==> src/rtl/adc_frame_writer.sv <==
// Snapshots NUM_CH ADC samples on a rising adc_read_done and writes them, two per word,
// into a circular RAM window [BASE_ADDR..LAST_ADDR]. Adds overrun, frame counter and done pulse.
module adc_frame_writer #(
    parameter int unsigned NUM_CH    = 8,
    parameter int unsigned SAMPLE_W  = 16,
    parameter int unsigned ADDR_W    = 14,
    parameter int unsigned BASE_ADDR = 1,
    parameter int unsigned LAST_ADDR = 32'h3F7,
    parameter int unsigned GAP       = 1
) (
    input  logic                         sys_clk,
    input  logic                         rst_n,
    input  logic                         enable,
    input  logic                         adc_read_done,
    input  logic [NUM_CH*SAMPLE_W-1:0]   adc_data,
    input  logic                         clear_overrun,
    output logic [ADDR_W-1:0]            mem_wr_addr,
    output logic [2*SAMPLE_W-1:0]        mem_wr_data,
    output logic                         mem_wr_en,
    output logic                         busy,
    output logic                         frame_done,
    output logic                         overrun,
    output logic [15:0]                  frame_count
);

    localparam int unsigned WORD_W = 2 * SAMPLE_W;
    localparam int unsigned DATA_W = NUM_CH * SAMPLE_W;
    localparam int unsigned WORDS  = NUM_CH / 2;
    localparam int unsigned K_W    = $clog2(WORDS + 1);
    localparam int unsigned LAST_K = WORDS - 1;

    typedef enum logic [1:0] {
        S_IDLE  = 2'd0,
        S_WRITE = 2'd1,
        S_GAP   = 2'd2
    } state_t;

    state_t              r_state;
    state_t              w_state_nxt;
    logic                r_prev;
    logic [DATA_W-1:0]   r_snap;
    logic [K_W-1:0]      r_k;
    logic [ADDR_W-1:0]   r_addr;
    logic [WORD_W-1:0]   r_data;
    logic                r_wr_en;
    logic                r_busy;
    logic                r_done;
    logic                r_ovr;
    logic [15:0]         r_count;

    logic                w_trig;
    logic                w_last;
    logic                w_snap_load;
    logic [K_W-1:0]      w_k_nxt;
    logic [K_W-1:0]      w_k_inc;
    logic [ADDR_W-1:0]   w_addr_inc;
    logic [ADDR_W-1:0]   w_addr_nxt;
    logic [WORD_W-1:0]   w_data_nxt;
    logic [WORD_W-1:0]   w_word_cur;
    logic [WORD_W-1:0]   w_word_inc;
    logic                w_wr_en_nxt;
    logic                w_done_nxt;
    logic                w_ovr_nxt;
    logic [15:0]         w_count_nxt;

    assign w_trig     = adc_read_done & ~r_prev;
    assign w_last     = (r_k == K_W'(LAST_K));
    assign w_k_inc    = r_k + K_W'(1);
    assign w_addr_inc = (r_addr >= ADDR_W'(LAST_ADDR)) ? ADDR_W'(BASE_ADDR)
                                                       : r_addr + ADDR_W'(1);

    // Snapshot word select for the current index and the one after it
    always_comb begin
        w_word_cur = '0;
        w_word_inc = '0;
        for (int i = 0; i < int'(WORDS); i++) begin
            if (r_k == K_W'(i))
                w_word_cur = r_snap[i*WORD_W +: WORD_W];
            if (w_k_inc == K_W'(i))
                w_word_inc = r_snap[i*WORD_W +: WORD_W];
        end
    end

    // Next-state and next-output logic; outputs are registered from these values
    always_comb begin
        w_state_nxt = r_state;
        w_k_nxt     = r_k;
        w_addr_nxt  = r_addr;
        w_data_nxt  = r_data;
        w_wr_en_nxt = 1'b0;
        w_done_nxt  = 1'b0;
        w_count_nxt = r_count;
        w_snap_load = 1'b0;
        w_ovr_nxt   = r_ovr;

        if (clear_overrun)
            w_ovr_nxt = 1'b0;
        if (w_trig && (r_state != S_IDLE))
            w_ovr_nxt = 1'b1;

        case (r_state)
            S_IDLE: begin
                if (w_trig && enable) begin
                    w_snap_load = 1'b1;
                    w_k_nxt     = '0;
                    w_state_nxt = S_WRITE;
                    w_wr_en_nxt = 1'b1;
                    w_data_nxt  = adc_data[WORD_W-1:0];
                end
            end
            S_WRITE: begin
                w_addr_nxt = w_addr_inc;
                if (w_last) begin
                    w_state_nxt = S_IDLE;
                    w_done_nxt  = 1'b1;
                    w_count_nxt = r_count + 16'd1;
                end else begin
                    w_k_nxt = w_k_inc;
                    if (GAP != 0) begin
                        w_state_nxt = S_GAP;
                    end else begin
                        w_state_nxt = S_WRITE;
                        w_wr_en_nxt = 1'b1;
                        w_data_nxt  = w_word_inc;
                    end
                end
            end
            S_GAP: begin
                w_state_nxt = S_WRITE;
                w_wr_en_nxt = 1'b1;
                w_data_nxt  = w_word_cur;
            end
            default: begin
                w_state_nxt = S_IDLE;
            end
        endcase
    end

    // State and output registers
    always_ff @(posedge sys_clk or negedge rst_n) begin
        if (!rst_n) begin
            r_state <= S_IDLE;
            r_prev  <= 1'b0;
            r_snap  <= '0;
            r_k     <= '0;
            r_addr  <= ADDR_W'(BASE_ADDR);
            r_data  <= '0;
            r_wr_en <= 1'b0;
            r_busy  <= 1'b0;
            r_done  <= 1'b0;
            r_ovr   <= 1'b0;
            r_count <= '0;
        end else begin
            r_state <= w_state_nxt;
            r_prev  <= adc_read_done;
            if (w_snap_load)
                r_snap <= adc_data;
            r_k     <= w_k_nxt;
            r_addr  <= w_addr_nxt;
            r_data  <= w_data_nxt;
            r_wr_en <= w_wr_en_nxt;
            r_busy  <= (w_state_nxt != S_IDLE);
            r_done  <= w_done_nxt;
            r_ovr   <= w_ovr_nxt;
            r_count <= w_count_nxt;
        end
    end

    assign mem_wr_addr = r_addr;
    assign mem_wr_data = r_data;
    assign mem_wr_en   = r_wr_en;
    assign busy        = r_busy;
    assign frame_done  = r_done;
    assign overrun     = r_ovr;
    assign frame_count = r_count;

endmodule

==> config.mk <==
export PLATFORM = ihp-sg13g2
export DESIGN_NAME = adc_frame_writer
export DESIGN_NICKNAME = d
export VERILOG_FILES = /design/src/rtl/adc_frame_writer.sv
export SDC_FILE = /design/constraint.sdc
export NUM_CORES = 1
export LEC_CHECK = 0
export ABC_AREA = 1
export ABC_CLOCK_PERIOD_IN_PS = 3200
export BUFFER_PORTS_ARGS = -buffer_cell sg13g2_buf_1
export CAP_MARGIN = 20
export CORE_MARGIN = 24
export CORE_UTILIZATION = 58
export CTS_CLUSTER_SIZE = 6
export DETAILED_ROUTE_END_ITERATION = 6
export PLACE_DENSITY_LB_ADDON = 0.08
export RECOVER_POWER = 100
export SLEW_MARGIN = 20
export SYNTH_ARGS = -nofsm -noshare
export SYNTH_HDL_FRONTEND = slang
export SYNTH_SLANG_ARGS = --single-unit
==> constraint.sdc <==
create_clock -name sys_clk -period 3.2 [get_ports sys_clk]
set_clock_uncertainty 0.1 [all_clocks]
set_input_delay 0.32 -clock sys_clk [delete_from_list [all_inputs] [get_ports sys_clk]]
set_output_delay 0.32 -clock sys_clk [all_outputs]
set_load 0.01 [all_outputs]
Word level (Yosys, flattened, before mapping)
Index checks and enable logic that the tools add are counted.
- bits in latches: 0
- bits in writable memories: 0
- bits in read-only memories: 0
- memories: 0
- word-level logic and storage cells: 56
- register bits after elaboration: 200
- reduce and logical (&&, ||, !) cells: 12
- $lt $le $gt $ge: 1
- multipliers: 0
- add/sub/neg operators: 3
- bitwise gates (word level): 2
- multiplexer cells: 20
- shifts and indexed selects: 0
- divide/modulo/power cells: 0
- eq/ne operators: 7
- operator list (cell ; number):
    two-way mux 32 bit ; 5
    case mux 32 bit (2 select lines) ; 1
    adder 16 x 1 -> 16 bit, second input constant ; 1
    adder 14 x 1 -> 14 bit, second input constant ; 1
    greater-or-equal comparator 14 x 10 -> 1 bit, second input constant ; 1
    two-way mux 14 bit ; 1
    nonzero test 2 bit ; 5
    == test 3 x 2 -> 1 bit, second input constant ; 2
    two-way mux 1 bit ; 6
    two-way mux 3 bit ; 2
    case mux 2 bit (3 select lines) ; 1
    case mux 3 bit (2 select lines) ; 1
    two-way mux 2 bit ; 2
    inequality test 2 bit, second input constant ; 2
    AND reduction 2 bit ; 2
    adder 3 x 1 -> 3 bit, second input constant ; 1
    == test 3 x 1 -> 1 bit, second input constant ; 1
    logical NOT 3 bit ; 1
    AND reduction 3 bit ; 1
    == test 2 x 1 -> 1 bit, second input constant ; 1
    == test 2 bit, second input constant ; 1
    logical AND 1 bit ; 2
    logical NOT 2 bit ; 1
    case mux 1 bit (2 select lines) ; 1
    other kinds (2) ; 2

Logic depth before layout (Yosys ltp)
Gate-level depths: netlist of run 1.
- word-level depth: 6
- depth in mapped cells: 14

Worst setup path after synthesis of run 1
OpenSTA, ideal clock, no wires.
- path kind: register to register
- from: register r_count[0], in the netlist frame_count[0]
- to: register r_count[12], in the netlist frame_count[12]
- arrival time: 1178 ps
- setup slack: 1798 ps
- data required time: 2976 ps
- stages on the path, launching flop included: 13
- setup time: 124 ps
- period minus slack after synthesis: 1402 ps
- path through: dfrbpq_1 nand2_1 nor3_1 nor2b_2 nand2_2 nor2b_2 nand2_2 nor2_2 nand2_2 nor2b_2 nand2_2 nor2_2 xnor2_1
- word-level cells in the longest chain between the ends: 1
- ends and longest elaborated chain (item ; line ; source):
    start: declaration ; 49 ; logic [15:0] r_count;
    start signal: assignment ; 165 ; r_count <= w_count_nxt;
    adder 16 x 1 -> 16 bit ; 116 ; w_count_nxt = r_count + 16'd1;
Every way passes these cells.
A chain may end at the register's enable or synchronous reset.

Worst setup path after layout of run 1
- from: register r_state[0]
- to: register r_count[12], in the netlist frame_count[12]
- word-level cells in the longest chain between the ends: 2
- ends and longest elaborated chain (item ; line ; source):
    start: declaration ; 38 ; state_t r_state;
    start signal: assignment ; 154 ; r_state <= w_state_nxt;
    == test 2 x 1 -> 1 bit ; 101 ; case (r_state)
    AND reduction 2 bit (no line) ; - ;
Every way passes these cells.

==> metrics.txt, run 1 <==
# TYPE chip_impl_metric gauge
chip_impl_info{name="run_status",value="finished with violations"} 1
chip_impl_info{name="failing_checks",value="max-fanout violations"} 1
chip_impl_info{name="ys_top_cells_by_area",value="dfrbpq_1 (63%), mux2_1 (11%), nand2_1 (6.5%)"} 1
chip_impl_metric{name="layout_utilization",unit="%"} 71.7
chip_impl_metric{name="drv_cap",unit=""} 0
chip_impl_metric{name="clkLatencyLatePin",unit="ps"} 370
chip_impl_info{name="launch_instance_of_the_worst_min_delay_path",value="adc_data[69]"} 1
chip_impl_metric{name="min_period",unit="ps"} 2190
chip_impl_metric{name="setup_total_negative_slack",unit="ps"} 0
chip_impl_metric{name="wire_length_on_metal3",unit="um"} 15100
chip_impl_metric{name="num_tap_cells",unit=""} 0
chip_impl_info{name="synth_largest_area_cell",value="dfrbpq_1"} 1
chip_impl_metric{name="fanout_violations",unit=""} 1
chip_impl_metric{name="timing.critical_path.fanout_max",unit=""} 7
chip_impl_metric{name="wire_per_inst",unit="um"} 31.6
chip_impl_metric{name="first_global_vias",unit=""} 6974
chip_impl_metric{name="worst_pin_slew",unit="ps"} 594
chip_impl_metric{name="diodes",unit=""} 0
chip_impl_info{name="ys_dominant_reg_cell",value="dfrbpq_1"} 1
chip_impl_metric{name="layout-drive-gt1-share",unit="%"} 5.00
chip_impl_metric{name="floorplan.die.height",unit="um"} 210
chip_impl_metric{name="synth_unique_cells",unit=""} 25
chip_impl_metric{name="arrival",unit="ps"} 2340
chip_impl_info{name="worst_hold_path.endpoint",value="r_snap[69]"} 1
chip_impl_metric{name="number_of_buffers_added_by_the_clock_tree_synthesis_step",unit=""} 49
chip_impl_metric{name="power.ir.vdd_worst",unit="mV"} 5.36
chip_impl_metric{name="grt_antenna_before_repair",unit=""} 0
chip_impl_metric{name="final_hold_viol_count",unit=""} 0
chip_impl_metric{name="slew_headroom",unit="%"} 76.3
chip_impl_metric{name="htree_num_levels",unit=""} 5
chip_impl_metric{name="worst_r2r_path_depth",unit=""} 13
chip_impl_metric{name="critPathRequiredTime",unit="ps"} 3350
chip_impl_metric{name="timing.final.setup_violations",unit=""} 0
chip_impl_metric{name="metal4RoutedLength",unit="um"} 686
chip_impl_metric{name="io_buffers",unit=""} 194
chip_impl_info{name="critical_path.startpoint_type",value="register"} 1
chip_impl_metric{name="final_cell_count_without_fillers",unit=""} 1040
chip_impl_metric{name="netlist_area",unit="um2"} 15200
chip_impl_metric{name="floorplan.io_pins",unit=""} 199
chip_impl_metric{name="cts_num_sinks",unit=""} 195
chip_impl_metric{name="floorplan.initialDensity",unit="%"} 59.1
chip_impl_metric{name="cts.reportedPaths.clkPinSlew",unit="ps"} 30
chip_impl_metric{name="place_congestion",unit=""} 0.567
chip_impl_metric{name="groute.usage.overall",unit="%"} 9.84
chip_impl_metric{name="drt_pass1_iterations",unit=""} 4
chip_impl_metric{name="max-clock-path-buffers",unit=""} 3
chip_impl_metric{name="dpl.hpwl",unit="um"} 25800
chip_impl_info{name="worst-setup-path-type",value="reg -> reg"} 1
chip_impl_metric{name="placementRows",unit=""} 42
chip_impl_metric{name="hold_depth",unit=""} 2
chip_impl_metric{name="power.density",unit="nW/um2"} 498
chip_impl_metric{name="synth-warning-count",unit=""} 1
chip_impl_info{name="tritoncts",value="built"} 1
chip_impl_metric{name="core",unit="um2"} 25700
chip_impl_info{name="timing.hold.worst.class",value="in -> reg"} 1
chip_impl_metric{name="postSynthRegisterBits",unit=""} 195
chip_impl_info{name="cts.root.buffer_cell",value="buf_8"} 1
chip_impl_info{name="netlist_top_cells_count",value="dfrbpq_1 (195), nand2_1 (136), mux2_1 (96)"} 1
chip_impl_metric{name="synth_largest_type_area_fraction",unit="%"} 62.9
chip_impl_metric{name="die_boundary_width",unit="um"} 210
chip_impl_metric{name="totalWireLength",unit="um"} 32900
chip_impl_metric{name="dr_total_vias",unit=""} 6545
chip_impl_metric{name="drv_slew",unit=""} 0
chip_impl_metric{name="detail_route.vias_per_cell",unit=""} 6.29
chip_impl_metric{name="synth_area_per_cell",unit="um2"} 20.3
chip_impl_metric{name="finalCritPeriodShare",unit="%"} 68.5
chip_impl_metric{name="drt_iter0_markers",unit=""} 339
chip_impl_metric{name="fin_hold_ws",unit="ps"} 34.1
chip_impl_metric{name="grt_first_pass_wirelength",unit="um"} 50000
chip_impl_info{name="launching_point_of_the_worst_reg2reg_path",value="r_state[0]"} 1
chip_impl_metric{name="detail_route.wirelength.metal2",unit="um"} 17100
chip_impl_metric{name="post_cts_gate_resize_count",unit=""} 0
chip_impl_metric{name="r2r_setup_slk",unit="ps"} 1010
chip_impl_info{name="setup_repair_after_global_routing_missed_its_margin",value="false"} 1
chip_impl_metric{name="area.growth.synth_to_final",unit="%"} 21.2
chip_impl_info{name="crit_path_end_kind",value="register"} 1
chip_impl_metric{name="clock.fmax",unit="MHz"} 456
chip_impl_metric{name="fp.dieArea",unit="um2"} 44000
chip_impl_metric{name="p_total",unit="mW"} 9.16
chip_impl_info{name="r2r-end",value="frame_count[12]"} 1
chip_impl_metric{name="drc",unit=""} 0
chip_impl_metric{name="dp_cells",unit=""} 986
chip_impl_metric{name="p_leak",unit="nW"} 588
chip_impl_metric{name="overflow",unit=""} 0
chip_impl_metric{name="final_net_count",unit=""} 1172
chip_impl_metric{name="grt_start_max_net_pins",unit=""} 17
chip_impl_info{name="synthMostInstantiatedCell",value="dfrbpq_1"} 1
chip_impl_metric{name="final_antenna_net_count",unit=""} 0
chip_impl_metric{name="synth.yosys.seq_area_share",unit="%"} 62.9
chip_impl_metric{name="synthesis.instances",unit=""} 749
[worst max-delay path by stage]
stage	depth (start not counted)	endpoint	slack, ps	from
after floorplan	12	frame_count[12]	1800	frame_count[0]
after global placement	9	r_snap[49]	1110	adc_read_done
after detailed placement	9	r_snap[81]	1020	adc_read_done
after CTS	10	r_snap[81]	1040	adc_read_done
after global routing	13	frame_count[12]	710	r_state[0]
final	13	frame_count[12]	1010	r_state[0]
[layout by cell type (no fill, tap or decap)]
| cell | count |
|---|---|
| and3_1 | 2 |
| nand3_1 | 17 |
| nand3b_1 | 20 |
| xor2_1 | 3 |
| mux2_1 | 96 |
| buf_8 | 33 |
| buf_1 | 275 |
| nand2_2 | 1 |
| inv_1 | 60 |
| nor4_1 | 3 |
| nor2_2 | 1 |
| nand4_1 | 13 |
| and2_1 | 1 |
| dlygate4sd3_1 | 2 |
| dfrbpq_1 | 195 |
| buf_16 | 16 |
| tielo | 4 |
| a22oi_1 | 40 |
| nor2b_1 | 7 |
| xnor2_1 | 11 |
| nand2_1 | 141 |
| a21oi_1 | 25 |
| nor3_1 | 15 |
| o21ai_1 | 36 |
| nor2_1 | 22 |
| buf_2 | 1 |
[through the flow]
stage	area (um2)	setup slack, ps
finish	18400	1010
global route	18400	709
CTS	18500	1040
detailed placement	16900	1020
global placement	16900	1110
floorplan	15200	1800
[kinds of logic after synthesis]
kind of cell,count (synthesis),synth area share [%]
xor+xnor,14,1.34
buf+inv,99,4.17
other cells,1,0.0478
mux,96,11.5
compound gates,101,6.50
simple gates,243,13.6
flops,195,62.9
[layer usage]
metal	up-vias	track usage, %	share of wire [%]
Metal2	3136	24.1	52
Metal3	135	16.1	46
Metal4	2	0	2.1
Metal5	-	0	0.024
Metal1	3272	-	-
[worst max-delay path: stages, from the launching register on]
cell	delay, ps
dfrbpq_1	200
inv_1	50
nor2_1	250
nand2_1	330
nor2b_1	150
nand2_1	110
nor2b_1	120
nand2_1	100
nor2_1	110
nand2_1	130
nor2b_1	120
nand2_1	100
nor2_1	80
xnor2_1	100
[what timing repair did]
action | in CTS | in global routing
hold endpoints to repair | 2 | 0
setup buffers | 0 | 0
hold buffers | 2 | 0
[registers in the layout, indices dropped and copies added, names as in the netlist]
name and cells:
busy 1, overrun 1, r_snap 128, r_k 3
frame_done 1, mem_wr_data 32, frame_count 16, r_prev 1
mem_wr_addr 10, r_state 2
[report_power, final]
part / switching, mW / internal (mW)
Combinational: 0.944 / 0.816
Sequential: 0.402 / 4.77
Clock: 0.738 / 1.49
[final cells by class]
class,instances,area (um2)
tie,4,29.0
inverter,57,310
timing repair buffer,278,2040
sequential,195,9550
clock inverter,3,16.3
multi-input combinational,454,4960
clock buffer,49,1500
fill,1117,7280
Note: power is estimated with default switching activity, not from simulation.
==> run 2: changes to the inputs <==
--- a/config.mk
+++ b/config.mk
@@ -6,11 +6,11 @@
 export NUM_CORES = 1
 export LEC_CHECK = 0
 export ABC_AREA = 1
-export ABC_CLOCK_PERIOD_IN_PS = 3200
+export ABC_CLOCK_PERIOD_IN_PS = 2240
 export BUFFER_PORTS_ARGS = -buffer_cell sg13g2_buf_1
 export CAP_MARGIN = 20
 export CORE_MARGIN = 24
-export CORE_UTILIZATION = 58
+export CORE_UTILIZATION = 54
 export CTS_CLUSTER_SIZE = 6
 export DETAILED_ROUTE_END_ITERATION = 6
 export PLACE_DENSITY_LB_ADDON = 0.08
==> constraint.sdc (replaced) <==
create_clock -name sys_clk -period 2.24 [get_ports sys_clk]
set_clock_uncertainty 0.1 [all_clocks]
set_input_delay 0.224 -clock sys_clk [delete_from_list [all_inputs] [get_ports sys_clk]]
set_output_delay 0.224 -clock sys_clk [all_outputs]
set_load 0.01 [all_outputs]
==> metrics.txt, run 2 (synthesis results as in run 1) <==
# TYPE chip_impl_metric gauge
chip_impl_metric{name="fanout_violations",unit=""} 1
chip_impl_metric{name="post_cts_gate_resize_count",unit=""} 0
chip_impl_metric{name="placementRows",unit=""} 43
chip_impl_metric{name="cts_num_sinks",unit=""} 195
chip_impl_metric{name="area.growth.synth_to_final",unit="%"} 35.5
chip_impl_metric{name="core",unit="um2"} 27200
chip_impl_metric{name="critPathRequiredTime",unit="ps"} 2390
chip_impl_metric{name="floorplan.io_pins",unit=""} 199
chip_impl_metric{name="post-cts-setup-buffers",unit=""} 0
chip_impl_info{name="final_cell_mix",value="buf_1 (282), dfrbpq_1 (195), nand2_1 (139)"} 1
chip_impl_metric{name="clock.fmax",unit="MHz"} 545
chip_impl_metric{name="seqCellArea",unit="um2"} 9550
chip_impl_metric{name="finalCritPeriodShare",unit="%"} 81.8
chip_impl_info{name="run_status",value="finished with violations"} 1
chip_impl_info{name="r2r-end",value="frame_count[12]"} 1
chip_impl_metric{name="power.density",unit="nW/um2"} 642
chip_impl_metric{name="wire_length_on_metal3",unit="um"} 16000
chip_impl_info{name="cts.root.buffer_cell",value="buf_8"} 1
chip_impl_info{name="tritoncts",value="built"} 1
chip_impl_metric{name="layout-drive-gt1-share",unit="%"} 5.02
chip_impl_info{name="worst-setup-path-type",value="reg -> reg"} 1
chip_impl_info{name="layout_commonest_cell",value="buf_1"} 1
chip_impl_metric{name="number_of_buffers_added_by_the_clock_tree_synthesis_step",unit=""} 49
chip_impl_metric{name="num_tap_cells",unit=""} 0
chip_impl_metric{name="clkLatencyLatePin",unit="ps"} 370
chip_impl_info{name="setup_repair_after_global_routing_missed_its_margin",value="false"} 1
chip_impl_info{name="critical_path.startpoint_type",value="register"} 1
chip_impl_metric{name="drv_cap",unit=""} 0
chip_impl_metric{name="detail_route.vias_per_cell",unit=""} 5.88
chip_impl_info{name="top_register",value="r_snap"} 1
chip_impl_metric{name="worst_pin_slew",unit="ps"} 642
chip_impl_metric{name="power.ir.vdd_worst",unit="mV"} 8.78
chip_impl_metric{name="worst_r2r_path_depth",unit=""} 13
chip_impl_metric{name="totalWireLength",unit="um"} 36000
chip_impl_metric{name="metal4RoutedLength",unit="um"} 945
chip_impl_metric{name="drv_slew",unit=""} 0
chip_impl_metric{name="dr_total_vias",unit=""} 6914
chip_impl_metric{name="floorplan.initialDensity",unit="%"} 55.8
chip_impl_metric{name="place_congestion",unit=""} 0.565
chip_impl_metric{name="max-clock-path-buffers",unit=""} 3
chip_impl_metric{name="diodes",unit=""} 0
chip_impl_metric{name="die_boundary_width",unit="um"} 216
chip_impl_metric{name="fin_hold_ws",unit="ps"} 105
chip_impl_metric{name="r2r_setup_slk",unit="ps"} 410
chip_impl_metric{name="arrival",unit="ps"} 1980
chip_impl_metric{name="wire_per_inst",unit="um"} 30.6
chip_impl_metric{name="final_hold_viol_count",unit=""} 0
chip_impl_metric{name="overflow",unit=""} 0
chip_impl_metric{name="timing.critical_path.fanout_max",unit=""} 7
chip_impl_metric{name="cts.reportedPaths.clkPinSlew",unit="ps"} 30
chip_impl_metric{name="final_net_count",unit=""} 1308
chip_impl_metric{name="p_leak",unit="nW"} 608
chip_impl_metric{name="filler_cell_count",unit=""} 1037
chip_impl_metric{name="first_global_vias",unit=""} 7608
chip_impl_metric{name="drt_pass1_iterations",unit=""} 4
chip_impl_info{name="timing.hold.worst.class",value="in -> async"} 1
chip_impl_metric{name="groute.usage.overall",unit="%"} 10.3
chip_impl_metric{name="dpl.hpwl",unit="um"} 26500
chip_impl_metric{name="grt_first_pass_wirelength",unit="um"} 54500
chip_impl_metric{name="multi_input_area",unit="um2"} 4980
chip_impl_metric{name="final_antenna_net_count",unit=""} 0
chip_impl_metric{name="slew_headroom",unit="%"} 74.4
chip_impl_metric{name="grt_antenna_before_repair",unit=""} 0
chip_impl_metric{name="drc",unit=""} 0
chip_impl_metric{name="floorplan.die.height",unit="um"} 216
chip_impl_metric{name="placement.cell_area",unit="um2"} 17000
chip_impl_metric{name="drt_iter0_markers",unit=""} 347
chip_impl_metric{name="detail_route.wirelength.metal2",unit="um"} 19000
chip_impl_metric{name="htree_num_levels",unit=""} 5
chip_impl_metric{name="stdcell_area",unit="um2"} 20600
chip_impl_metric{name="timing.final.setup_violations",unit=""} 0
chip_impl_metric{name="number_of_flip_flops_in_the_largest_register",unit=""} 128
chip_impl_metric{name="fp.dieArea",unit="um2"} 46500
chip_impl_metric{name="io_buffers",unit=""} 194
chip_impl_info{name="failing_checks",value="max-fanout violations"} 1
chip_impl_metric{name="min_period",unit="ps"} 1830
chip_impl_info{name="crit_path_end_kind",value="register"} 1
chip_impl_info{name="launching_point_of_the_worst_reg2reg_path",value="r_state[0]"} 1
chip_impl_metric{name="cts.hold.buffers_added",unit=""} 130
chip_impl_metric{name="final_cell_count_without_fillers",unit=""} 1176
chip_impl_metric{name="setup_total_negative_slack",unit="ps"} 0
chip_impl_metric{name="dp_cells",unit=""} 994
chip_impl_metric{name="grt_start_max_net_pins",unit=""} 17
run 2: metrics by stage:
stage | setup slack (ps) | utilization (%) | power (mW)
detailed placement | 544 | 62.4 | 9.94
floorplan | 838 | - | 8.90
global placement | 581 | 62.4 | 9.83
finish | 407 | 75.6 | 13.2
CTS | 562 | 75.8 | 13.2
global route | 207 | 75.6 | 13.8
run 2: report_power, final:
| group | switching, mW | internal, mW | total, mW |
|---|---|---|---|
| clock | 1.04 | 2.12 | 3.16 |
| combinational | 1.37 | 1.30 | 2.67 |
| sequential | 0.566 | 6.82 | 7.38 |
| total | 2.97 | 10.2 | 13.2 |
run 2: how the worst max path moves through the flow:
stage	slack (ps)	cells after the start	start	to
5_1_grt	210	13	r_state[0]	frame_count[12]
2_1_floorplan	840	12	frame_count[0]	frame_count[12]
3_5_place_dp	540	9	adc_read_done	mem_wr_data[3]
6_report	410	13	r_state[0]	frame_count[12]
4_1_cts	560	10	adc_read_done	mem_wr_data[3]
3_3_place_gp	580	7	r_state[1]	mem_wr_data[4]
run 2: layout make-up:
class / count / share of cell area [%]
timing repair buffer: 414 / 20.4
clock inverter: 3 / 0.0794
inverter: 57 / 1.51
tie: 4 / 0.141
clock buffer: 49 / 7.31
sequential: 195 / 46.4
multi-input combinational: 454 / 24.2
run 2: critical path, stage by stage (launching register included):
cell	delay (ps)
dfrbpq_1	200
inv_1	60
nor2_2	140
nand2_1	270
nor2b_1	150
nand2_1	100
nor2b_1	130
nand2_2	100
nor2_2	90
nand2_2	80
nor2b_2	80
nand2_2	70
nor2_2	60
xnor2_1	80
run 2: per-layer routing:
metal / global-route usage [%] / vias to the layer above / share of wire [%]
Metal1: - / 3543 / -
Metal2: 25.8 / 3242 / 53
Metal3: 16.3 / 129 / 44
Metal4: 0.346 / 0 / 2.6
Metal5: 0 / - / 0
